File: config.mk
export PLATFORM = asap7
export DESIGN_NAME = time_set_ctrl_flat
export DESIGN_NICKNAME = d
export VERILOG_FILES = /design/src/rtl/time_set_ctrl_if.sv /design/src/rtl/time_set_ctrl.sv /design/src/flat_wrapper.sv
export SDC_FILE = /design/constraint.sdc
export NUM_CORES = 1
export LEC_CHECK = 0
export BUFFER_PORTS_ARGS = -buffer_cell BUFx4_ASAP7_75t_R
export CELL_PAD_IN_SITES_DETAIL_PLACEMENT = 0
export CELL_PAD_IN_SITES_GLOBAL_PLACEMENT = 1
export CORE_MARGIN = 1.2
export CORE_UTILIZATION = 46
export CORNER = BC
export DETAILED_ROUTE_END_ITERATION = 16
export PLACE_DENSITY_LB_ADDON = 0.05
export SLEW_MARGIN = 30
export SYNTH_ARGS = -nofsm -noshare
export SYNTH_HDL_FRONTEND = slang
export SYNTH_SLANG_ARGS = --single-unit
export TNS_END_PERCENT = 100
File: constraint.sdc
# times in ps, capacitances in fF
create_clock -name clk -period 380 [get_ports clk]
set_input_delay 76 -clock clk [delete_from_list [all_inputs] [get_ports clk]]
set_output_delay 76 -clock clk [all_outputs]
set_load 2 [all_outputs]
File: src/rtl/time_set_ctrl_if.sv
// Bundle between the time-setting controller and the digit counter / display.
// The controller side is the master; the counter/button side is the slave.
interface time_set_ctrl_if;
    logic       btn_mode;
    logic       btn_left;
    logic       btn_up;
    logic       btn_down;
    logic [3:0] sec0;
    logic [3:0] sec1;
    logic [3:0] min0;
    logic [3:0] min1;
    logic [3:0] hrs0;
    logic [3:0] hrs1;
    logic       set_active;
    logic [5:0] cursor;
    logic [3:0] n_sec0;
    logic [3:0] n_sec1;
    logic [3:0] n_min0;
    logic [3:0] n_min1;
    logic [3:0] n_hrs0;
    logic [3:0] n_hrs1;
    logic [5:0] blank;

    modport master (
        input  btn_mode, btn_left, btn_up, btn_down,
        input  sec0, sec1, min0, min1, hrs0, hrs1,
        output set_active, cursor,
        output n_sec0, n_sec1, n_min0, n_min1, n_hrs0, n_hrs1,
        output blank
    );

    modport slave (
        output btn_mode, btn_left, btn_up, btn_down,
        output sec0, sec1, min0, min1, hrs0, hrs1,
        input  set_active, cursor,
        input  n_sec0, n_sec1, n_min0, n_min1, n_hrs0, n_hrs1,
        input  blank
    );
endinterface

File: src/rtl/time_set_ctrl.sv
// Push-button time-setting controller: edits a shadow copy of the BCD time and
// commits it digit by digit to the counter. Define TSET_BLINK_EN to build the blink mask.
module time_set_ctrl #(
    parameter int TIMEOUT    = 30,
    parameter int BLINK_HALF = 1
) (
    input logic            clk,
    input logic            rst_n,
    time_set_ctrl_if.master bus
);

    typedef enum logic [1:0] {
        ST_RUN,
        ST_SET,
        ST_COMMIT
    } state_e;

    typedef enum logic [2:0] {
        ACT_NONE,
        ACT_MODE,
        ACT_LEFT,
        ACT_UP,
        ACT_DOWN
    } action_e;

    localparam int IDLE_W = (TIMEOUT < 2) ? 1 : $clog2(TIMEOUT + 1);
    localparam logic [IDLE_W-1:0] IDLE_LAST = IDLE_W'((TIMEOUT > 0) ? TIMEOUT - 1 : 0);

    // Shadow digit index: 0=sec0 1=sec1 2=min0 3=min1 4=hrs0 5=hrs1.
    function automatic logic [3:0] digit_max(input logic [2:0] idx, input logic [3:0] hrs1);
        case (idx)
            3'd0:    digit_max = 4'd9;
            3'd1:    digit_max = 4'd5;
            3'd2:    digit_max = 4'd9;
            3'd3:    digit_max = 4'd5;
            3'd4:    digit_max = (hrs1 == 4'd2) ? 4'd3 : 4'd9;
            3'd5:    digit_max = 4'd2;
            default: digit_max = 4'd9;
        endcase
    endfunction

    logic [3:0] btn_raw;
    logic [3:0] sync1_q;
    logic [3:0] sync2_q;
    logic [3:0] prev_q;
    logic [3:0] pulse;
    action_e    act;

    state_e            state_q, state_d;
    logic [5:0][3:0]   shadow_q, shadow_d;
    logic [5:0]        cursor_q, cursor_d;
    logic [IDLE_W-1:0] idle_q, idle_d;
    logic [2:0]        sel_idx;
    logic [3:0]        sel_digit;
    logic [3:0]        sel_max;
    logic              edited;
    logic              blink_restart;

    assign btn_raw = {bus.btn_mode, bus.btn_left, bus.btn_up, bus.btn_down};

    // NOTE: sequential state uses non-blocking (<=) so every flop samples pre-edge values.
    always_ff @(posedge clk or negedge rst_n) begin
        if (!rst_n) begin
            sync1_q <= '0;
            sync2_q <= '0;
            prev_q  <= '0;
        end else begin
            sync1_q <= btn_raw;
            sync2_q <= sync1_q;
            prev_q  <= sync2_q;
        end
    end

    assign pulse = sync2_q & ~prev_q;

    // Only one press is honoured per cycle; lower-priority pulses are dropped.
    always_comb begin
        if (pulse[3])      act = ACT_MODE;
        else if (pulse[2]) act = ACT_LEFT;
        else if (pulse[1]) act = ACT_UP;
        else if (pulse[0]) act = ACT_DOWN;
        else               act = ACT_NONE;
    end

    always_comb begin
        sel_idx = 3'd0;
        for (int i = 0; i < 6; i++) begin
            if (cursor_q[i]) sel_idx = 3'(i);
        end
    end

    assign sel_digit = shadow_q[sel_idx];
    assign sel_max   = digit_max(sel_idx, shadow_q[5]);

    // NOTE: every output of this block gets a default first, so no path can infer a latch.
    always_comb begin
        state_d       = state_q;
        shadow_d      = shadow_q;
        cursor_d      = cursor_q;
        idle_d        = idle_q;
        edited        = 1'b0;
        blink_restart = 1'b0;

        case (state_q)
            ST_RUN: begin
                if (act == ACT_MODE) begin
                    state_d       = ST_SET;
                    shadow_d      = {bus.hrs1, bus.hrs0, bus.min1, bus.min0, bus.sec1, bus.sec0};
                    cursor_d      = 6'b000001;
                    idle_d        = '0;
                    blink_restart = 1'b1;
                end
            end

            ST_SET: begin
                case (act)
                    ACT_MODE: begin
                        state_d  = ST_COMMIT;
                        cursor_d = 6'b000001;
                    end
                    ACT_LEFT: begin
                        cursor_d      = {cursor_q[4:0], cursor_q[5]};
                        idle_d        = '0;
                        blink_restart = 1'b1;
                    end
                    ACT_UP: begin
                        shadow_d[sel_idx] = (sel_digit >= sel_max) ? 4'd0 : sel_digit + 4'd1;
                        edited            = 1'b1;
                        idle_d            = '0;
                    end
                    ACT_DOWN: begin
                        shadow_d[sel_idx] = (sel_digit == 4'd0 || sel_digit > sel_max)
                                            ? sel_max : sel_digit - 4'd1;
                        edited            = 1'b1;
                        idle_d            = '0;
                    end
                    default: begin
                        if (idle_q == IDLE_LAST) begin
                            if (TIMEOUT != 0) begin
                                state_d  = ST_COMMIT;
                                cursor_d = 6'b000001;
                            end
                        end else begin
                            idle_d = idle_q + 1'b1;
                        end
                    end
                endcase
                // Raising the tens of hours to 2 must drag the units into 20..23.
                if (edited && shadow_d[5] == 4'd2 && shadow_d[4] > 4'd3) begin
                    shadow_d[4] = 4'd3;
                end
            end

            ST_COMMIT: begin
                if (cursor_q[5]) begin
                    state_d  = ST_RUN;
                    cursor_d = '0;
                end else begin
                    cursor_d = {cursor_q[4:0], 1'b0};
                end
            end

            default: begin
                state_d  = ST_RUN;
                cursor_d = '0;
            end
        endcase
    end

    // NOTE: the shadow digits are reset like any other state because they drive n_* directly.
    always_ff @(posedge clk or negedge rst_n) begin
        if (!rst_n) begin
            state_q  <= ST_RUN;
            shadow_q <= '0;
            cursor_q <= '0;
            idle_q   <= '0;
        end else begin
            state_q  <= state_d;
            shadow_q <= shadow_d;
            cursor_q <= cursor_d;
            idle_q   <= idle_d;
        end
    end

    assign bus.set_active = (state_q != ST_RUN);
    assign bus.cursor     = cursor_q;
    assign bus.n_sec0     = shadow_q[0];
    assign bus.n_sec1     = shadow_q[1];
    assign bus.n_min0     = shadow_q[2];
    assign bus.n_min1     = shadow_q[3];
    assign bus.n_hrs0     = shadow_q[4];
    assign bus.n_hrs1     = shadow_q[5];

`ifdef TSET_BLINK_EN
    localparam int BLINK_W = (BLINK_HALF < 2) ? 1 : $clog2(BLINK_HALF);
    localparam logic [BLINK_W-1:0] BLINK_LAST = BLINK_W'((BLINK_HALF > 0) ? BLINK_HALF - 1 : 0);

    logic [BLINK_W-1:0] blink_cnt_q;
    logic               blink_phase_q;

    // Phase 0 is visible; a restart always shows the digit before hiding it.
    always_ff @(posedge clk or negedge rst_n) begin
        if (!rst_n) begin
            blink_cnt_q   <= '0;
            blink_phase_q <= 1'b0;
        end else if (blink_restart) begin
            blink_cnt_q   <= '0;
            blink_phase_q <= 1'b0;
        end else if (state_q == ST_SET) begin
            if (blink_cnt_q == BLINK_LAST) begin
                blink_cnt_q   <= '0;
                blink_phase_q <= ~blink_phase_q;
            end else begin
                blink_cnt_q <= blink_cnt_q + 1'b1;
            end
        end
    end

    assign bus.blank = (state_q == ST_SET && blink_phase_q) ? cursor_q : '0;
`else
    logic blink_unused;
    assign blink_unused = blink_restart | (BLINK_HALF > 0);
    assign bus.blank    = '0;
`endif

endmodule

File: src/flat_wrapper.sv
// flat-port wrapper written by rule: the top's interface ports become plain ports
module time_set_ctrl_flat 
#(
    parameter int TIMEOUT    = 30,
    parameter int BLINK_HALF = 1
)
  (clk, rst_n, bus_btn_mode, bus_btn_left, bus_btn_up, bus_btn_down, bus_sec0, bus_sec1, bus_min0, bus_min1, bus_hrs0, bus_hrs1, bus_set_active, bus_cursor, bus_n_sec0, bus_n_sec1, bus_n_min0, bus_n_min1, bus_n_hrs0, bus_n_hrs1, bus_blank);
  time_set_ctrl_if bus_i ();
  input logic clk;
  input logic rst_n;
  input wire logic [$bits(bus_i.btn_mode)-1:0] bus_btn_mode;
  input wire logic [$bits(bus_i.btn_left)-1:0] bus_btn_left;
  input wire logic [$bits(bus_i.btn_up)-1:0] bus_btn_up;
  input wire logic [$bits(bus_i.btn_down)-1:0] bus_btn_down;
  input wire logic [$bits(bus_i.sec0)-1:0] bus_sec0;
  input wire logic [$bits(bus_i.sec1)-1:0] bus_sec1;
  input wire logic [$bits(bus_i.min0)-1:0] bus_min0;
  input wire logic [$bits(bus_i.min1)-1:0] bus_min1;
  input wire logic [$bits(bus_i.hrs0)-1:0] bus_hrs0;
  input wire logic [$bits(bus_i.hrs1)-1:0] bus_hrs1;
  output wire logic [$bits(bus_i.set_active)-1:0] bus_set_active;
  output wire logic [$bits(bus_i.cursor)-1:0] bus_cursor;
  output wire logic [$bits(bus_i.n_sec0)-1:0] bus_n_sec0;
  output wire logic [$bits(bus_i.n_sec1)-1:0] bus_n_sec1;
  output wire logic [$bits(bus_i.n_min0)-1:0] bus_n_min0;
  output wire logic [$bits(bus_i.n_min1)-1:0] bus_n_min1;
  output wire logic [$bits(bus_i.n_hrs0)-1:0] bus_n_hrs0;
  output wire logic [$bits(bus_i.n_hrs1)-1:0] bus_n_hrs1;
  output wire logic [$bits(bus_i.blank)-1:0] bus_blank;
  assign bus_i.btn_mode = bus_btn_mode;
  assign bus_i.btn_left = bus_btn_left;
  assign bus_i.btn_up = bus_btn_up;
  assign bus_i.btn_down = bus_btn_down;
  assign bus_i.sec0 = bus_sec0;
  assign bus_i.sec1 = bus_sec1;
  assign bus_i.min0 = bus_min0;
  assign bus_i.min1 = bus_min1;
  assign bus_i.hrs0 = bus_hrs0;
  assign bus_i.hrs1 = bus_hrs1;
  assign bus_set_active = bus_i.set_active;
  assign bus_cursor = bus_i.cursor;
  assign bus_n_sec0 = bus_i.n_sec0;
  assign bus_n_sec1 = bus_i.n_sec1;
  assign bus_n_min0 = bus_i.n_min0;
  assign bus_n_min1 = bus_i.n_min1;
  assign bus_n_hrs0 = bus_i.n_hrs0;
  assign bus_n_hrs1 = bus_i.n_hrs1;
  assign bus_blank = bus_i.blank;
  time_set_ctrl #(.TIMEOUT(TIMEOUT), .BLINK_HALF(BLINK_HALF)) u_core (.clk(clk), .rst_n(rst_n), .bus(bus_i));
endmodule
==> results of run 1 <==
[per-stage QoR]
stage	power (mW)	worst slack [ps]	instances	hold slack [ps]	utilization
2_1_floorplan	1.434	25.70	471	30.83	-
3_3_place_gp	1.653	12.74	596	30.94	0.5448
3_5_place_dp	1.657	7.687	596	31.40	0.5448
4_1_cts	1.777	4.877	604	30.76	0.5524
5_1_grt	1.843	1.166	604	28.76	0.5525
6_report	1.782	7.206	604	31.20	0.5525
[state kept, by name (all words and copies together) (netlist names), 4 cells and up]
signal and cells:
u_core.sync1_q 4, u_core.bus.n_min0 4, u_core.prev_q 4, u_core.bus.n_sec0 4
u_core.bus.n_min1 4, u_core.bus.cursor 6, u_core.bus.n_hrs1 4, u_core.bus.n_sec1 4
u_core.sync2_q 4, u_core.bus.n_hrs0 4, u_core.idle_q 5
[layout make-up]
class	instances	area, µm²
Clock buffer	6	0.6853
Clock inverter	2	0.2041
Fill cell	707	52.72
Inverter	45	2.114
Multi-Input combinational cell	292	31.22
Sequential cell	49	18.57
Tap cell	80	2.333
Tie cell	55	2.406
Timing Repair Buffer	75	7.552
[power by group through the flow]
| stage | combinational [mW] | sequential, mW | clock, mW |
|---|---|---|---|
| 5_1_grt | 1.41 | 0.306 | 0.127 |
| 4_1_cts | 1.35 | 0.302 | 0.122 |
| 6_report | 1.36 | 0.302 | 0.121 |
| 3_3_place_gp | 1.35 | 0.307 | 0 |
| 3_5_place_dp | 1.35 | 0.307 | 0 |
| 2_1_floorplan | 1.15 | 0.289 | 0 |
[Yosys cell counts, types with 4 or more instances]
| library cell | count |
|---|---|
| DFFASRHQNx1 | 49 |
| AO21x1 | 47 |
| INVx1 | 40 |
| AND2x2 | 34 |
| AND3x1 | 23 |
| NAND2x1 | 23 |
| OA21x2 | 20 |
| OA211x2 | 19 |
| OR3x1 | 19 |
| BUFx2 | 14 |
| AO221x1 | 11 |
| AO32x1 | 11 |
| NOR2x1 | 8 |
| AO22x1 | 7 |
| OAI21x1 | 7 |
| OAI22x1 | 6 |
| OR2x2 | 6 |
| AND4x1 | 5 |
| BUFx3 | 5 |
| AOI21x1 | 4 |
| AOI221x1 | 4 |
| OR4x1 | 4 |
| XOR2x2 | 4 |
[critical path, delay by kind of cell (launching register included)]
| kind | cells | cell delay [ps] |
|---|---|---|
| compound gates | 8 | 214 |
| buf+inv | 2 | 31 |
| flops | 1 | 53 |
| simple gates | 2 | 67 |
[routing by layer]
metal  vias up  global-route usage  share of wire
M4          51             0.02597          0.080
M3         238              0.1993           0.52
M6           0                   0              0
M5           0             0.02353          0.031
M2        2570              0.2075           0.37
M1        1658                   -              -
M7           -                   0              0
[how the worst min path moves through the flow]
stage	start	to	slack (ps)	cells after the start
after floorplan	u_core.sync1_q[0]$_DFF_PN0_	u_core.sync2_q[0]$_DFF_PN0_	31	1
after detailed placement	u_core.sync1_q[1]$_DFF_PN0_	u_core.sync2_q[1]$_DFF_PN0_	31	1
after CTS	bus_btn_up	u_core.sync1_q[1]$_DFF_PN0_	31	1
after global placement	u_core.sync1_q[1]$_DFF_PN0_	u_core.sync2_q[1]$_DFF_PN0_	31	1
final	u_core.sync1_q[1]$_DFF_PN0_	u_core.sync2_q[1]$_DFF_PN0_	31	1
after global routing	bus_btn_down	u_core.sync1_q[0]$_DFF_PN0_	29	1
[cell usage in the layout (no fill, tap or decap), drive strengths merged]
cell | Yosys | final
AOI211 | 3 | 3
DFFASRHQN | 49 | 49
XNOR2 | 2 | 2
AOI21 | 4 | 4
OR5 | 1 | 1
NOR3 | 1 | 1
INV | 45 | 47
OAI22 | 6 | 6
AOI221 | 4 | 4
OR2 | 6 | 6
OA211 | 19 | 19
BUF | 30 | 81
AO221 | 11 | 11
TIELO | 1 | 6
OR3 | 22 | 22
AO21 | 49 | 49
AO32 | 11 | 11
AND4 | 6 | 6
AO211 | 2 | 2
OR4 | 4 | 4
NAND2 | 25 | 25
AO22 | 8 | 8
OA21 | 20 | 20
AO31 | 3 | 3
AND2 | 35 | 35
TIEHI | 1 | 49
AOI22 | 3 | 3
OAI21 | 7 | 7
XOR2 | 4 | 4
AND3 | 25 | 25
NOR2 | 8 | 8
AND5 | 2 | 2
AO222 | 1 | 1
[cell families after synthesis]
kind of cell,synth area share
buffers and inverters,0.09691
XOR/XNOR,0.01743
other,0.001584
AO/OA/AOI/OAI,0.3224
AND/OR/NAND/NOR,0.2252
flip-flops,0.3364
==> flow_summary.html, run 1 <==
<table>
<tr><th>Metric</th><th>Value</th></tr>
<tr><th colspan="2">Outcome</th></tr>
<tr><td>Outcome</td><td>complete, no violations</td></tr>
<tr><th colspan="2">Worst setup path</th></tr>
<tr><td>Required time at the endpoint of the critical path</td><td>423 ps</td></tr>
<tr><td>Critical-path maximum fanout</td><td>9</td></tr>
<tr><td>R2r worst-path depth</td><td>12</td></tr>
<tr><td>Highest-delay cell along the critical path</td><td>DFFASRHQNx1</td></tr>
<tr><td>Most used cell along the critical path</td><td>OA211x2</td></tr>
<tr><td>Critical Path Start Type</td><td>flop</td></tr>
<tr><td>Critical Path Sink Type</td><td>flop</td></tr>
<tr><td>Crit-path cells</td><td>BUFx3 &gt; INVx3 &gt; AO21x2 &gt; AO21x1 &gt; OA211x2 &gt; OA21x2 &gt; OR5x2 &gt; AO22x2 &gt; AO21x2 &gt; OA211x2 &gt; OR3x1 &gt; OA211x2</td></tr>
<tr><td>Internal reg-to-reg setup slack</td><td>7 ps</td></tr>
<tr><td>Capturing element of the worst setup path</td><td>u_core.bus.n_sec0[0]$_DFFE_PN0P_</td></tr>
<tr><td>CP Launch Point</td><td>u_core.bus.cursor[3]$_DFFE_PN0P_</td></tr>
<tr><td>Kind of critical path</td><td>flop to flop</td></tr>
<tr><td>Reg2Reg Capture Point</td><td>u_core.bus.n_sec0[0]$_DFFE_PN0P_</td></tr>
<tr><td>Maximum cell stage delay along the critical path</td><td>53 ps</td></tr>
<tr><td>Data arrival time of the worst path</td><td>416 ps</td></tr>
<tr><td>Reg-to-reg startpoint</td><td>u_core.bus.cursor[3]$_DFFE_PN0P_</td></tr>
<tr><th colspan="2">Logic synthesis</th></tr>
<tr><td>Synthesized area per cell</td><td>0.1321 µm²</td></tr>
<tr><td>Number of warning messages in the yosys log</td><td>1</td></tr>
<tr><td>Fraction of registers with async set/reset</td><td>1.000</td></tr>
<tr><td>Number of register bits inferred by synthesis</td><td>49</td></tr>
<tr><td>Most used DFF post-synth</td><td>DFFASRHQNx1</td></tr>
<tr><td>Library cell occupying the most area in the post-synthesis netlist</td><td>DFFASRHQNx1</td></tr>
<tr><td>Instance count of the mapped netlist</td><td>418</td></tr>
<tr><td>Proportion of synthesized chip area in sequential cells</td><td>0.3364</td></tr>
<tr><td>Area of the mapped netlist</td><td>55.21 µm²</td></tr>
<tr><td>Number of different library cells in the post-synthesis netlist</td><td>51</td></tr>
<tr><td>Share of the synthesized area in the top cell type</td><td>0.3364</td></tr>
<tr><td>Largest cells by area after synthesis</td><td>DFFASRHQNx1 (34%), AO21x1 (7.4%), AND2x2 (5.4%)</td></tr>
<tr><th colspan="2">Finish</th></tr>
<tr><td>Fraction of layout instances using a drive strength above 1</td><td>0.3664</td></tr>
<tr><td>Inserted Diodes</td><td>0</td></tr>
<tr><td>Area Overhead vs Synth</td><td>17.88%</td></tr>
<tr><td>Net total in the final layout</td><td>553</td></tr>
<tr><td>Fin area</td><td>65.09 µm²</td></tr>
<tr><th colspan="2">GRT</th></tr>
<tr><td>Largest net degree at the start of global routing</td><td>50</td></tr>
<tr><td>First-pass GRT wire length</td><td>2.118 mm</td></tr>
<tr><td>Via count of the first global-routing pass</td><td>4067</td></tr>
<tr><td>Grt ovf</td><td>0</td></tr>
<tr><td>GR Util All Layers</td><td>0.09407</td></tr>
<tr><th colspan="2">Timing</th></tr>
<tr><td>Worst clock skew</td><td>3.381 ps</td></tr>
<tr><td>Setup repair after global routing missed its margin</td><td>no</td></tr>
<tr><td>Relative slew slack</td><td>0.6430</td></tr>
<tr><td>Final setup vio count</td><td>0</td></tr>
<tr><td>Fin crit period</td><td>372.8 ps</td></tr>
<tr><td>Hold Violations, Final</td><td>0</td></tr>
<tr><td>Pin slew with the least headroom to its limit</td><td>114.3 ps</td></tr>
<tr><td>Timing-limited maximum frequency</td><td>2682 MHz</td></tr>
<tr><td>Ratio of final minimum period to clock period</td><td>0.9810</td></tr>
<tr><td>Max-slew violations</td><td>0</td></tr>
<tr><td>Summed negative setup slack over all endpoints</td><td>0 ps</td></tr>
<tr><th colspan="2">Detailed routing</th></tr>
<tr><td>DR pass1 iterations</td><td>4</td></tr>
<tr><td>M2 wire length</td><td>518 µm</td></tr>
<tr><td>Detailed-route wire length</td><td>1.402 mm</td></tr>
<tr><td>Per-cell routed wire length</td><td>2.321 µm</td></tr>
<tr><td>Residual DRC count</td><td>0</td></tr>
<tr><td>Via count</td><td>4517</td></tr>
<tr><td>Number of nets with antenna violations after routing</td><td>0</td></tr>
<tr><td>Sum of M3 wire segment lengths after detailed routing</td><td>727 µm</td></tr>
<tr><td>M4 layer wire length in the routed design</td><td>112 µm</td></tr>
<tr><td>Detailed Route Iter0 Violations</td><td>193</td></tr>
<tr><td>Vias per inst</td><td>7.478</td></tr>
<tr><th colspan="2">Placement</th></tr>
<tr><td>Total of buffers placed on input and output ports</td><td>60</td></tr>
<tr><td>DPL Wire Length</td><td>1.072 mm</td></tr>
<tr><td>Placer congestion estimate</td><td>0.6050</td></tr>
<tr><td>DP Area</td><td>64.18 µm²</td></tr>
<tr><th colspan="2">Power and ir drop</th></tr>
<tr><td>PwrDens</td><td>27370 nW/µm²</td></tr>
<tr><td>Combinational Power Share</td><td>0.762</td></tr>
<tr><td>Sequential power share</td><td>0.170</td></tr>
<tr><td>Internal Power</td><td>0.9278 mW</td></tr>
<tr><td>Clock Power Share</td><td>0.068</td></tr>
<tr><td>Switching share of power</td><td>0.4792</td></tr>
<tr><td>Worst supply voltage drop on vdd</td><td>13.49 mV</td></tr>
<tr><td>Sw power</td><td>0.8539 mW</td></tr>
<tr><td>Leak</td><td>36.10 nW</td></tr>
<tr><th colspan="2">Clocking</th></tr>
<tr><td>CTS Buf Count</td><td>5</td></tr>
<tr><td>CTS H-Tree Depth</td><td>2</td></tr>
<tr><td>CTS Hold Bufs</td><td>0</td></tr>
<tr><td>Clock tree from TritonCTS</td><td>built</td></tr>
<tr><td>CTS Root Buffer Type</td><td>BUFx4</td></tr>
<tr><td>Clock edge transition at the registers on the reported setup and hold paths</td><td>23 ps</td></tr>
<tr><td>Maximum buffer depth of the clock tree</td><td>2</td></tr>
<tr><td>TritonCTS Sinks</td><td>49</td></tr>
<tr><td>Gates resized, CTS repair</td><td>0</td></tr>
<tr><td>Clock latency of the later-clocked register in the worst-skew pair</td><td>47 ps</td></tr>
<tr><td>Post-CTS setup buffers</td><td>0</td></tr>
<tr><th colspan="2">Floorplan</th></tr>
<tr><td>Area of the placeable core</td><td>117.8 µm²</td></tr>
<tr><td>Die Height</td><td>13.36 µm</td></tr>
<tr><td>Die Outline Area</td><td>178.4 µm²</td></tr>
<tr><td>Initial cell density of the core</td><td>0.4687</td></tr>
<tr><td>IO Count</td><td>67</td></tr>
<tr><td>Rows</td><td>40</td></tr>
<tr><td>Die Width</td><td>13.36 µm</td></tr>
<tr><th colspan="2">Min path</th></tr>
<tr><td>Worst hold path class</td><td>flop to flop</td></tr>
<tr><th colspan="2">Run</th></tr>
<tr><td>Maxcap violations</td><td>0</td></tr>
</table>
(Power assumes the default switching activity.)
==> inputs of run 2 (changes only) <==
--- a/config.mk
+++ b/config.mk
@@ -9,8 +9,9 @@
 export CELL_PAD_IN_SITES_DETAIL_PLACEMENT = 0
 export CELL_PAD_IN_SITES_GLOBAL_PLACEMENT = 1
 export CORE_MARGIN = 1.2
-export CORE_UTILIZATION = 46
+export CORE_UTILIZATION = 47
 export CORNER = BC
+export CTS_BUF_LIST = BUFx4_ASAP7_75t_R
 export DETAILED_ROUTE_END_ITERATION = 16
 export PLACE_DENSITY_LB_ADDON = 0.05
 export SLEW_MARGIN = 30
==> flow_summary.html, run 2 (synthesis gave the netlist of run 1 again) <==
<table>
<tr><th>Metric</th><th>Value</th></tr>
<tr><th colspan="2">Outcome</th></tr>
<tr><td>Outcome</td><td>complete, no violations</td></tr>
<tr><th colspan="2">Timing</th></tr>
<tr><td>Post-Route Hold Slack</td><td>29.54 ps (-1.661 ps)</td></tr>
<tr><td>Pin slew with the least headroom to its limit</td><td>115.7 ps (+1.465 ps)</td></tr>
<tr><td>Max-slew violations</td><td>0 (unchanged)</td></tr>
<tr><td>Hold Violations, Final</td><td>0 (unchanged)</td></tr>
<tr><td>Ratio of final minimum period to clock period</td><td>0.9854 (+0.004414)</td></tr>
<tr><td>Summed negative setup slack over all endpoints</td><td>0 ps (unchanged)</td></tr>
<tr><td>Relative slew slack</td><td>0.6384 (-0.004579)</td></tr>
<tr><td>Worst clock skew</td><td>4.430 ps (+1.049 ps)</td></tr>
<tr><td>Final setup vio count</td><td>0 (unchanged)</td></tr>
<tr><td>Fin crit period</td><td>374.5 ps (+1.677 ps)</td></tr>
<tr><td>Setup repair after global routing missed its margin</td><td>no</td></tr>
<tr><td>Timing-limited maximum frequency</td><td>2670 MHz (-0.45%)</td></tr>
<tr><th colspan="2">Floorplan</th></tr>
<tr><td>Die Width</td><td>13.24 µm (-0.88%)</td></tr>
<tr><td>Rows</td><td>39 (-2.5%)</td></tr>
<tr><td>Die Height</td><td>13.24 µm (-0.88%)</td></tr>
<tr><td>IO Count</td><td>67 (unchanged)</td></tr>
<tr><td>Initial cell density of the core</td><td>0.4880 (+0.01926)</td></tr>
<tr><td>Area of the placeable core</td><td>113.2 µm² (-3.9%)</td></tr>
<tr><td>Die Outline Area</td><td>175.2 µm² (-1.7%)</td></tr>
<tr><th colspan="2">Detailed routing</th></tr>
<tr><td>Vias per inst</td><td>7.557 (+1.0%)</td></tr>
<tr><td>Detailed-route wire length</td><td>1.416 mm (+1.0%)</td></tr>
<tr><td>Residual DRC count</td><td>0 (unchanged)</td></tr>
<tr><td>M4 layer wire length in the routed design</td><td>152 µm (+36%)</td></tr>
<tr><td>Sum of M3 wire segment lengths after detailed routing</td><td>713 µm (-1.9%)</td></tr>
<tr><td>Detailed Route Iter0 Violations</td><td>145 (-25%)</td></tr>
<tr><td>Per-cell routed wire length</td><td>2.360 µm (+1.7%)</td></tr>
<tr><td>Via count</td><td>4534 (+0.38%)</td></tr>
<tr><td>Number of nets with antenna violations after routing</td><td>0 (unchanged)</td></tr>
<tr><td>DR pass1 iterations</td><td>4 (unchanged)</td></tr>
<tr><td>M2 wire length</td><td>499 µm (-3.7%)</td></tr>
<tr><th colspan="2">Min path</th></tr>
<tr><td>Start point of the worst hold path</td><td>bus_btn_down</td></tr>
<tr><td>Endpoint, Worst Hold</td><td>u_core.sync1_q[0]$_DFF_PN0_</td></tr>
<tr><td>Number of cells on the worst hold path</td><td>1 (unchanged)</td></tr>
<tr><td>Worst hold path class</td><td>input port to flop</td></tr>
<tr><th colspan="2">Worst setup path</th></tr>
<tr><td>Most used cell along the critical path</td><td>OA211x2</td></tr>
<tr><td>Reg-to-reg startpoint</td><td>u_core.bus.cursor[2]$_DFFE_PN0P_</td></tr>
<tr><td>R2r worst-path depth</td><td>12 (unchanged)</td></tr>
<tr><td>CP Launch Point</td><td>u_core.bus.cursor[2]$_DFFE_PN0P_</td></tr>
<tr><td>Reg2Reg Capture Point</td><td>u_core.bus.n_sec0[0]$_DFFE_PN0P_</td></tr>
<tr><td>Critical-path maximum fanout</td><td>9 (unchanged)</td></tr>
<tr><td>Data arrival time of the worst path</td><td>417 ps (about the same)</td></tr>
<tr><td>Internal reg-to-reg setup slack</td><td>6 ps (-2 ps)</td></tr>
<tr><td>Required time at the endpoint of the critical path</td><td>422 ps (about the same)</td></tr>
<tr><td>Crit-path cells</td><td>BUFx6f &gt; AND2x4 &gt; OA21x2 &gt; OR4x1 &gt; OA211x2 &gt; AO32x1 &gt; OR5x1 &gt; AO22x2 &gt; AO21x2 &gt; OA211x2 &gt; OR3x1 &gt; OA211x2</td></tr>
<tr><td>Critical Path Sink Type</td><td>flop</td></tr>
<tr><td>Kind of critical path</td><td>flop to flop</td></tr>
<tr><td>Maximum cell stage delay along the critical path</td><td>54 ps (about the same)</td></tr>
<tr><td>Critical Path Start Type</td><td>flop</td></tr>
<tr><td>Highest-delay cell along the critical path</td><td>OR5x1</td></tr>
<tr><th colspan="2">Finish</th></tr>
<tr><td>Commonest cells after routing, fill and taps aside</td><td>BUFx4 (65), DFFASRHQNx1 (49), TIEHIx1 (49), AO21x1 (47), INVx1 (40)</td></tr>
<tr><td>Net total in the final layout</td><td>551 (-0.36%)</td></tr>
<tr><td>Area Overhead vs Synth</td><td>17.75%</td></tr>
<tr><td>Most frequent standard cell in the layout excluding fill and tap cells</td><td>BUFx4</td></tr>
<tr><td>Final core area utilization</td><td>0.5745 (+0.02206)</td></tr>
<tr><td>Count of fill cells added during filler insertion</td><td>666 (-5.8%)</td></tr>
<tr><td>Inserted Diodes</td><td>0 (unchanged)</td></tr>
<tr><td>Fraction of layout instances using a drive strength above 1</td><td>0.3621 (-0.004343)</td></tr>
<tr><td>Number of flip-flops under the largest register name</td><td>6 (unchanged)</td></tr>
<tr><th colspan="2">GRT</th></tr>
<tr><td>Grt ovf</td><td>0 (unchanged)</td></tr>
<tr><td>Largest net degree at the start of global routing</td><td>50 (unchanged)</td></tr>
<tr><td>GR Util All Layers</td><td>0.09589 (+0.001825)</td></tr>
<tr><td>Via count of the first global-routing pass</td><td>4069 (+0.049%)</td></tr>
<tr><td>First-pass GRT wire length</td><td>2.150 mm (+1.5%)</td></tr>
<tr><th colspan="2">Power and ir drop</th></tr>
<tr><td>Leak</td><td>35.73 nW (-1.0%)</td></tr>
<tr><td>Worst supply voltage drop on vdd</td><td>16.61 mV (+23%)</td></tr>
<tr><td>PwrDens</td><td>27350 nW/µm² (about the same)</td></tr>
<tr><th colspan="2">Clocking</th></tr>
<tr><td>CTS Buf Count</td><td>5 (unchanged)</td></tr>
<tr><td>Clock latency of the later-clocked register in the worst-skew pair</td><td>47 ps (about the same)</td></tr>
<tr><td>CTS H-Tree Depth</td><td>2 (unchanged)</td></tr>
<tr><td>CTS Root Buffer Type</td><td>BUFx4</td></tr>
<tr><td>TritonCTS Sinks</td><td>49 (unchanged)</td></tr>
<tr><td>Gates resized, CTS repair</td><td>0 (unchanged)</td></tr>
<tr><td>CTS Hold Bufs</td><td>0 (unchanged)</td></tr>
<tr><td>Post-CTS setup buffers</td><td>0 (unchanged)</td></tr>
<tr><td>Clock tree from TritonCTS</td><td>built</td></tr>
<tr><td>Clock edge transition at the registers on the reported setup and hold paths</td><td>26 ps (+3 ps)</td></tr>
<tr><td>Maximum buffer depth of the clock tree</td><td>2 (unchanged)</td></tr>
<tr><th colspan="2">Placement</th></tr>
<tr><td>Total of buffers placed on input and output ports</td><td>60 (unchanged)</td></tr>
<tr><td>DPL Wire Length</td><td>1.061 mm (-1.1%)</td></tr>
<tr><td>Placer congestion estimate</td><td>0.6182 (+2.2%)</td></tr>
<tr><th colspan="2">Run</th></tr>
<tr><td>Maxcap violations</td><td>0 (unchanged)</td></tr>
</table>
run 2: worst max path at each step:
stage / to / slack, ps
5_1_grt: u_core.bus.n_sec0[0]$_DFFE_PN0P_ / 2
4_1_cts: u_core.bus.n_min1[0]$_DFFE_PN0P_ / 11
6_report: u_core.bus.n_sec0[0]$_DFFE_PN0P_ / 6
3_3_place_gp: u_core.bus.n_min0[0]$_DFFE_PN0P_ / 20
2_1_floorplan: u_core.bus.n_min0[0]$_DFFE_PN0P_ / 26
3_5_place_dp: u_core.bus.n_min1[0]$_DFFE_PN0P_ / 17
run 2: final cells by class:
cell class | count | area [µm²] | share of cell area
Tap cell | 78 | 2.274 | 0.03499
Sequential cell | 49 | 18.57 | 0.2857
Multi-Input combinational cell | 292 | 31.20 | 0.4799
Tie cell | 55 | 2.406 | 0.03700
Clock inverter | 3 | 0.5540 | 0.008522
Inverter | 45 | 2.114 | 0.03252
Clock buffer | 5 | 0.5103 | 0.007849
Timing Repair Buffer | 73 | 7.377 | 0.1135
run 2: worst max-delay path, delay by kind of cell (launching register included):
family	cells	cell delay, ps
compound gates	7	178
flops	1	52
simple gates	4	115
buf+inv	1	21
run 2: per-layer routing:
| layer | global-route usage | share of wire |
|---|---|---|
| M5 | 0.02798 | 0.035 |
| M4 | 0.02920 | 0.11 |
| M2 | 0.2100 | 0.35 |
| M7 | 0 | 0 |
| M6 | 0 | 0 |
| M3 | 0.1992 | 0.50 |
run 2: where the power goes:
group | switching (mW) | internal (mW) | total [mW] | leakage (nW)
Clock | 0.0778 | 0.0398 | 0.118 | 0.659
Combinational | 0.729 | 0.628 | 1.36 | 29.6
Sequential | 0.0545 | 0.248 | 0.303 | 5.47
run 2: stage by stage:
stage               instance area, µm²  std cells  setup slack (ps)  total power [mW]
global route                     65.01        600             1.513             1.836
finish                           65.01        600             5.529             1.778
floorplan                        57.53        471             25.70             1.434
CTS                              65.01        600             11.16             1.770
detailed placement               63.95        592             16.52             1.650
global placement                 63.95        592             19.91             1.648
==> inputs of run 3 (changes only) <==
--- a/config.mk
+++ b/config.mk
@@ -9,10 +9,11 @@
 export CELL_PAD_IN_SITES_DETAIL_PLACEMENT = 0
 export CELL_PAD_IN_SITES_GLOBAL_PLACEMENT = 1
 export CORE_MARGIN = 1.2
-export CORE_UTILIZATION = 47
+export CORE_UTILIZATION = 50
 export CORNER = BC
 export CTS_BUF_LIST = BUFx4_ASAP7_75t_R
 export DETAILED_ROUTE_END_ITERATION = 16
+export MAX_ROUTING_LAYER = M5
 export PLACE_DENSITY_LB_ADDON = 0.05
 export SLEW_MARGIN = 30
 export SYNTH_ARGS = -nofsm -noshare
==> constraint.sdc (replaced) <==
# times in ps, capacitances in fF
create_clock -name clk -period 460 [get_ports clk]
set_input_delay 92 -clock clk [delete_from_list [all_inputs] [get_ports clk]]
set_output_delay 92 -clock clk [all_outputs]
set_load 2 [all_outputs]
==> flow_summary.html, run 3 (synthesis gave the netlist of run 1 again) <==
<table>
<tr><th>Metric</th><th>Value</th></tr>
<tr><th colspan="2">Power and ir drop</th></tr>
<tr><td>Internal Power</td><td>0.7402 mW (-19%)</td></tr>
<tr><td>Sequential power share</td><td>0.177 (+0.007)</td></tr>
<tr><td>Leak</td><td>34.32 nW (-3.9%)</td></tr>
<tr><td>Total chip power</td><td>1.431 mW (-19%)</td></tr>
<tr><td>Switching share of power</td><td>0.4829 (-0.001714)</td></tr>
<tr><td>Clock Power Share</td><td>0.065 (about the same)</td></tr>
<tr><td>Combinational Power Share</td><td>0.758 (-0.006)</td></tr>
<tr><td>PwrDens</td><td>22370 nW/µm² (-18%)</td></tr>
<tr><td>Worst supply voltage drop on vdd</td><td>9.904 mV (-40%)</td></tr>
<tr><td>Sw power</td><td>0.6911 mW (-20%)</td></tr>
<tr><th colspan="2">Floorplan</th></tr>
<tr><td>Die Height</td><td>12.91 µm (-2.5%)</td></tr>
<tr><td>Die Outline Area</td><td>166.6 µm² (-4.9%)</td></tr>
<tr><td>IO Count</td><td>67 (unchanged)</td></tr>
<tr><td>Rows</td><td>38 (-2.6%)</td></tr>
<tr><td>Area of the placeable core</td><td>106.9 µm² (-5.5%)</td></tr>
<tr><td>Initial cell density of the core</td><td>0.5164 (+0.02841)</td></tr>
<tr><td>Die Width</td><td>12.91 µm (-2.5%)</td></tr>
<tr><th colspan="2">Finish</th></tr>
<tr><td>Commonest cells after routing, fill and taps aside</td><td>BUFx4 (65), DFFASRHQNx1 (49), TIEHIx1 (49), AO21x1 (47), INVx1 (40)</td></tr>
<tr><td>Most frequent standard cell in the layout excluding fill and tap cells</td><td>BUFx4</td></tr>
<tr><td>Inserted Diodes</td><td>0 (unchanged)</td></tr>
<tr><td>Number of flip-flops under the largest register name</td><td>6 (unchanged)</td></tr>
<tr><td>Net total in the final layout</td><td>542 (-1.6%)</td></tr>
<tr><td>Final cell count without fillers</td><td>589 (-1.8%)</td></tr>
<tr><td>Area Overhead vs Synth</td><td>15.90%</td></tr>
<tr><td>Final core area utilization</td><td>0.5984 (+0.02391)</td></tr>
<tr><td>Fraction of layout instances using a drive strength above 1</td><td>0.3509 (-0.01119)</td></tr>
<tr><td>Fin area</td><td>63.99 µm² (-1.6%)</td></tr>
<tr><th colspan="2">Detailed routing</th></tr>
<tr><td>Via count</td><td>4412 (-2.7%)</td></tr>
<tr><td>Residual DRC count</td><td>0 (unchanged)</td></tr>
<tr><td>Detailed Route Iter0 Violations</td><td>180 (+24%)</td></tr>
<tr><td>Detailed-route wire length</td><td>1.352 mm (-4.5%)</td></tr>
<tr><td>M2 wire length</td><td>500 µm (+0.20%)</td></tr>
<tr><td>M4 layer wire length in the routed design</td><td>114 µm (-25%)</td></tr>
<tr><td>Per-cell routed wire length</td><td>2.295 µm (-2.7%)</td></tr>
<tr><td>Vias per inst</td><td>7.491 (-0.87%)</td></tr>
<tr><td>Sum of M3 wire segment lengths after detailed routing</td><td>693 µm (-2.8%)</td></tr>
<tr><td>Number of nets with antenna violations after routing</td><td>0 (unchanged)</td></tr>
<tr><td>DR pass1 iterations</td><td>4 (unchanged)</td></tr>
<tr><th colspan="2">GRT</th></tr>
<tr><td>Largest net degree at the start of global routing</td><td>50 (unchanged)</td></tr>
<tr><td>Grt ovf</td><td>0 (unchanged)</td></tr>
<tr><td>M2 Resource Use GR</td><td>0.2252 (+0.01524)</td></tr>
<tr><td>Via count of the first global-routing pass</td><td>4008 (-1.5%)</td></tr>
<tr><td>Routing usage on M3</td><td>0.2073 (+0.008142)</td></tr>
<tr><td>GR Util M4</td><td>0.02108 (-0.008124)</td></tr>
<tr><td>Most Used Layer, Global Route</td><td>M2</td></tr>
<tr><td>GR Util All Layers</td><td>0.1282 (+0.03231)</td></tr>
<tr><td>First-pass GRT wire length</td><td>2.071 mm (-3.7%)</td></tr>
<tr><th colspan="2">Clocking</th></tr>
<tr><td>Clock latency of the later-clocked register in the worst-skew pair</td><td>46 ps (about the same)</td></tr>
<tr><td>Clock edge transition at the registers on the reported setup and hold paths</td><td>23 ps (-3 ps)</td></tr>
<tr><td>CTS Root Buffer Type</td><td>BUFx4</td></tr>
<tr><td>Gates resized, CTS repair</td><td>0 (unchanged)</td></tr>
<tr><td>Post-CTS setup buffers</td><td>0 (unchanged)</td></tr>
<tr><td>TritonCTS Sinks</td><td>49 (unchanged)</td></tr>
<tr><td>CTS Hold Bufs</td><td>0 (unchanged)</td></tr>
<tr><td>Clock tree from TritonCTS</td><td>built</td></tr>
<tr><td>CTS Buf Count</td><td>5 (unchanged)</td></tr>
<tr><td>Maximum buffer depth of the clock tree</td><td>2 (unchanged)</td></tr>
<tr><td>CTS H-Tree Depth</td><td>2 (unchanged)</td></tr>
<tr><th colspan="2">Outcome</th></tr>
<tr><td>Outcome</td><td>complete, no violations</td></tr>
<tr><th colspan="2">Worst setup path</th></tr>
<tr><td>Kind of critical path</td><td>flop to flop</td></tr>
<tr><td>Maximum cell stage delay along the critical path</td><td>75 ps (+22 ps)</td></tr>
<tr><td>Cell type group with the largest total delay on the critical path</td><td>compound AO/OA/AOI/OAI gates</td></tr>
<tr><td>Required time at the endpoint of the critical path</td><td>502 ps (+80 ps)</td></tr>
<tr><td>Critical Path Start Type</td><td>flop</td></tr>
<tr><td>Crit-path cells</td><td>AND2x4 &gt; OA21x2 &gt; OR4x1 &gt; OA211x2 &gt; AO32x1 &gt; OR5x1 &gt; AO22x2 &gt; AO21x2 &gt; OA211x2 &gt; OR3x1 &gt; OA211x2</td></tr>
<tr><td>Most used cell along the critical path</td><td>OA211x2</td></tr>
<tr><td>Data arrival time of the worst path</td><td>443 ps (+26 ps)</td></tr>
<tr><td>Number of buffer and inverter instances along the worst setup path</td><td>0 (-1)</td></tr>
<tr><td>Highest-delay cell along the critical path</td><td>DFFASRHQNx1</td></tr>
<tr><td>Critical Path Sink Type</td><td>flop</td></tr>
<tr><td>Critical-path maximum fanout</td><td>10 (+1)</td></tr>
<tr><th colspan="2">Placement</th></tr>
<tr><td>Placer congestion estimate</td><td>0.7000 (+13%)</td></tr>
<tr><td>Total of buffers placed on input and output ports</td><td>60 (unchanged)</td></tr>
<tr><td>Setup slack at placement</td><td>64.39 ps (+47.87 ps)</td></tr>
<tr><td>DPL Wire Length</td><td>1.034 mm (-2.6%)</td></tr>
<tr><td>Total placed cells including tap cells</td><td>581 (-1.9%)</td></tr>
<tr><td>DP Area</td><td>62.99 µm² (-1.5%)</td></tr>
<tr><th colspan="2">Timing</th></tr>
<tr><td>Max-slew violations</td><td>0 (unchanged)</td></tr>
<tr><td>Final worst setup slack</td><td>59.06 ps (+53.53 ps)</td></tr>
<tr><td>Fin crit period</td><td>400.9 ps (+26.47 ps)</td></tr>
<tr><td>Relative slew slack</td><td>0.6338 (-0.004558)</td></tr>
<tr><td>Pin slew with the least headroom to its limit</td><td>117.2 ps (+1.459 ps)</td></tr>
<tr><td>Post-Route Hold Slack</td><td>31.56 ps (+2.019 ps)</td></tr>
<tr><td>Summed negative setup slack over all endpoints</td><td>0 ps (unchanged)</td></tr>
<tr><td>Final setup vio count</td><td>0 (unchanged)</td></tr>
<tr><td>Timing-limited maximum frequency</td><td>2494 MHz (-6.6%)</td></tr>
<tr><td>Hold Violations, Final</td><td>0 (unchanged)</td></tr>
<tr><td>Setup repair after global routing missed its margin</td><td>no</td></tr>
<tr><td>Worst clock skew</td><td>4.732 ps (+0.3015 ps)</td></tr>
<tr><td>Ratio of final minimum period to clock period</td><td>0.8716 (-0.1138)</td></tr>
<tr><th colspan="2">Run</th></tr>
<tr><td>Maxcap violations</td><td>0 (unchanged)</td></tr>
<tr><th colspan="2">Min path</th></tr>
<tr><td>Worst hold path class</td><td>flop to flop</td></tr>
</table>
run 3: worst paths after layout:
path                            cells past startpoint                          endpoint  slack (ps)                              from
worst max-delay path                               11  u_core.bus.n_sec1[0]$_DFFE_PN0P_          59  u_core.bus.cursor[2]$_DFFE_PN0P_
worst min-delay path                                1       u_core.sync2_q[3]$_DFF_PN0_          32       u_core.sync1_q[3]$_DFF_PN0_
worst max register to register                     11  u_core.bus.n_sec1[0]$_DFFE_PN0P_          59  u_core.bus.cursor[2]$_DFFE_PN0P_
worst min register to register                      1       u_core.sync2_q[3]$_DFF_PN0_          32       u_core.sync1_q[3]$_DFF_PN0_
max in group asynchronous                           1  u_core.bus.n_hrs1[0]$_DFFE_PN0P_         370                             rst_n
min in group asynchronous                           1  u_core.bus.n_sec0[3]$_DFFE_PN0P_          52                             rst_n
run 3: worst reg2reg max path: cells and delay by family (launching register included):
family	cells	stage delay (ps)
AND/OR/NAND/NOR	4	129
AO/OA/AOI/OAI	7	194
flip-flops	1	75
run 3: layer usage:
metal	part of all wire	up-vias
M3	0.51	283
M5	0.033	0
M7	0	-
M6	0	0
M1	-	1636
M4	0.084	49
M2	0.37	2444
run 3: final cells by class:
| cell class | instances | area [µm²] |
|---|---|---|
| Timing Repair Buffer | 64 | 6.474 |
| Clock inverter | 3 | 0.4957 |
| Tie cell | 55 | 2.406 |
| Fill cell | 607 | 42.94 |
| Tap cell | 76 | 2.216 |
| Clock buffer | 5 | 0.5103 |
| Inverter | 45 | 2.114 |
| Multi-Input combinational cell | 292 | 31.20 |
| Sequential cell | 49 | 18.57 |
run 3: power groups by stage:
stage / registers [mW] / clock network [mW] / logic [mW]
after floorplan: 0.239 / 0 / 0.946
after global placement: 0.258 / 0 / 1.07
after detailed placement: 0.257 / 0 / 1.08
after CTS: 0.253 / 0.0940 / 1.08
after global routing: 0.257 / 0.0996 / 1.13
final: 0.253 / 0.0936 / 1.08
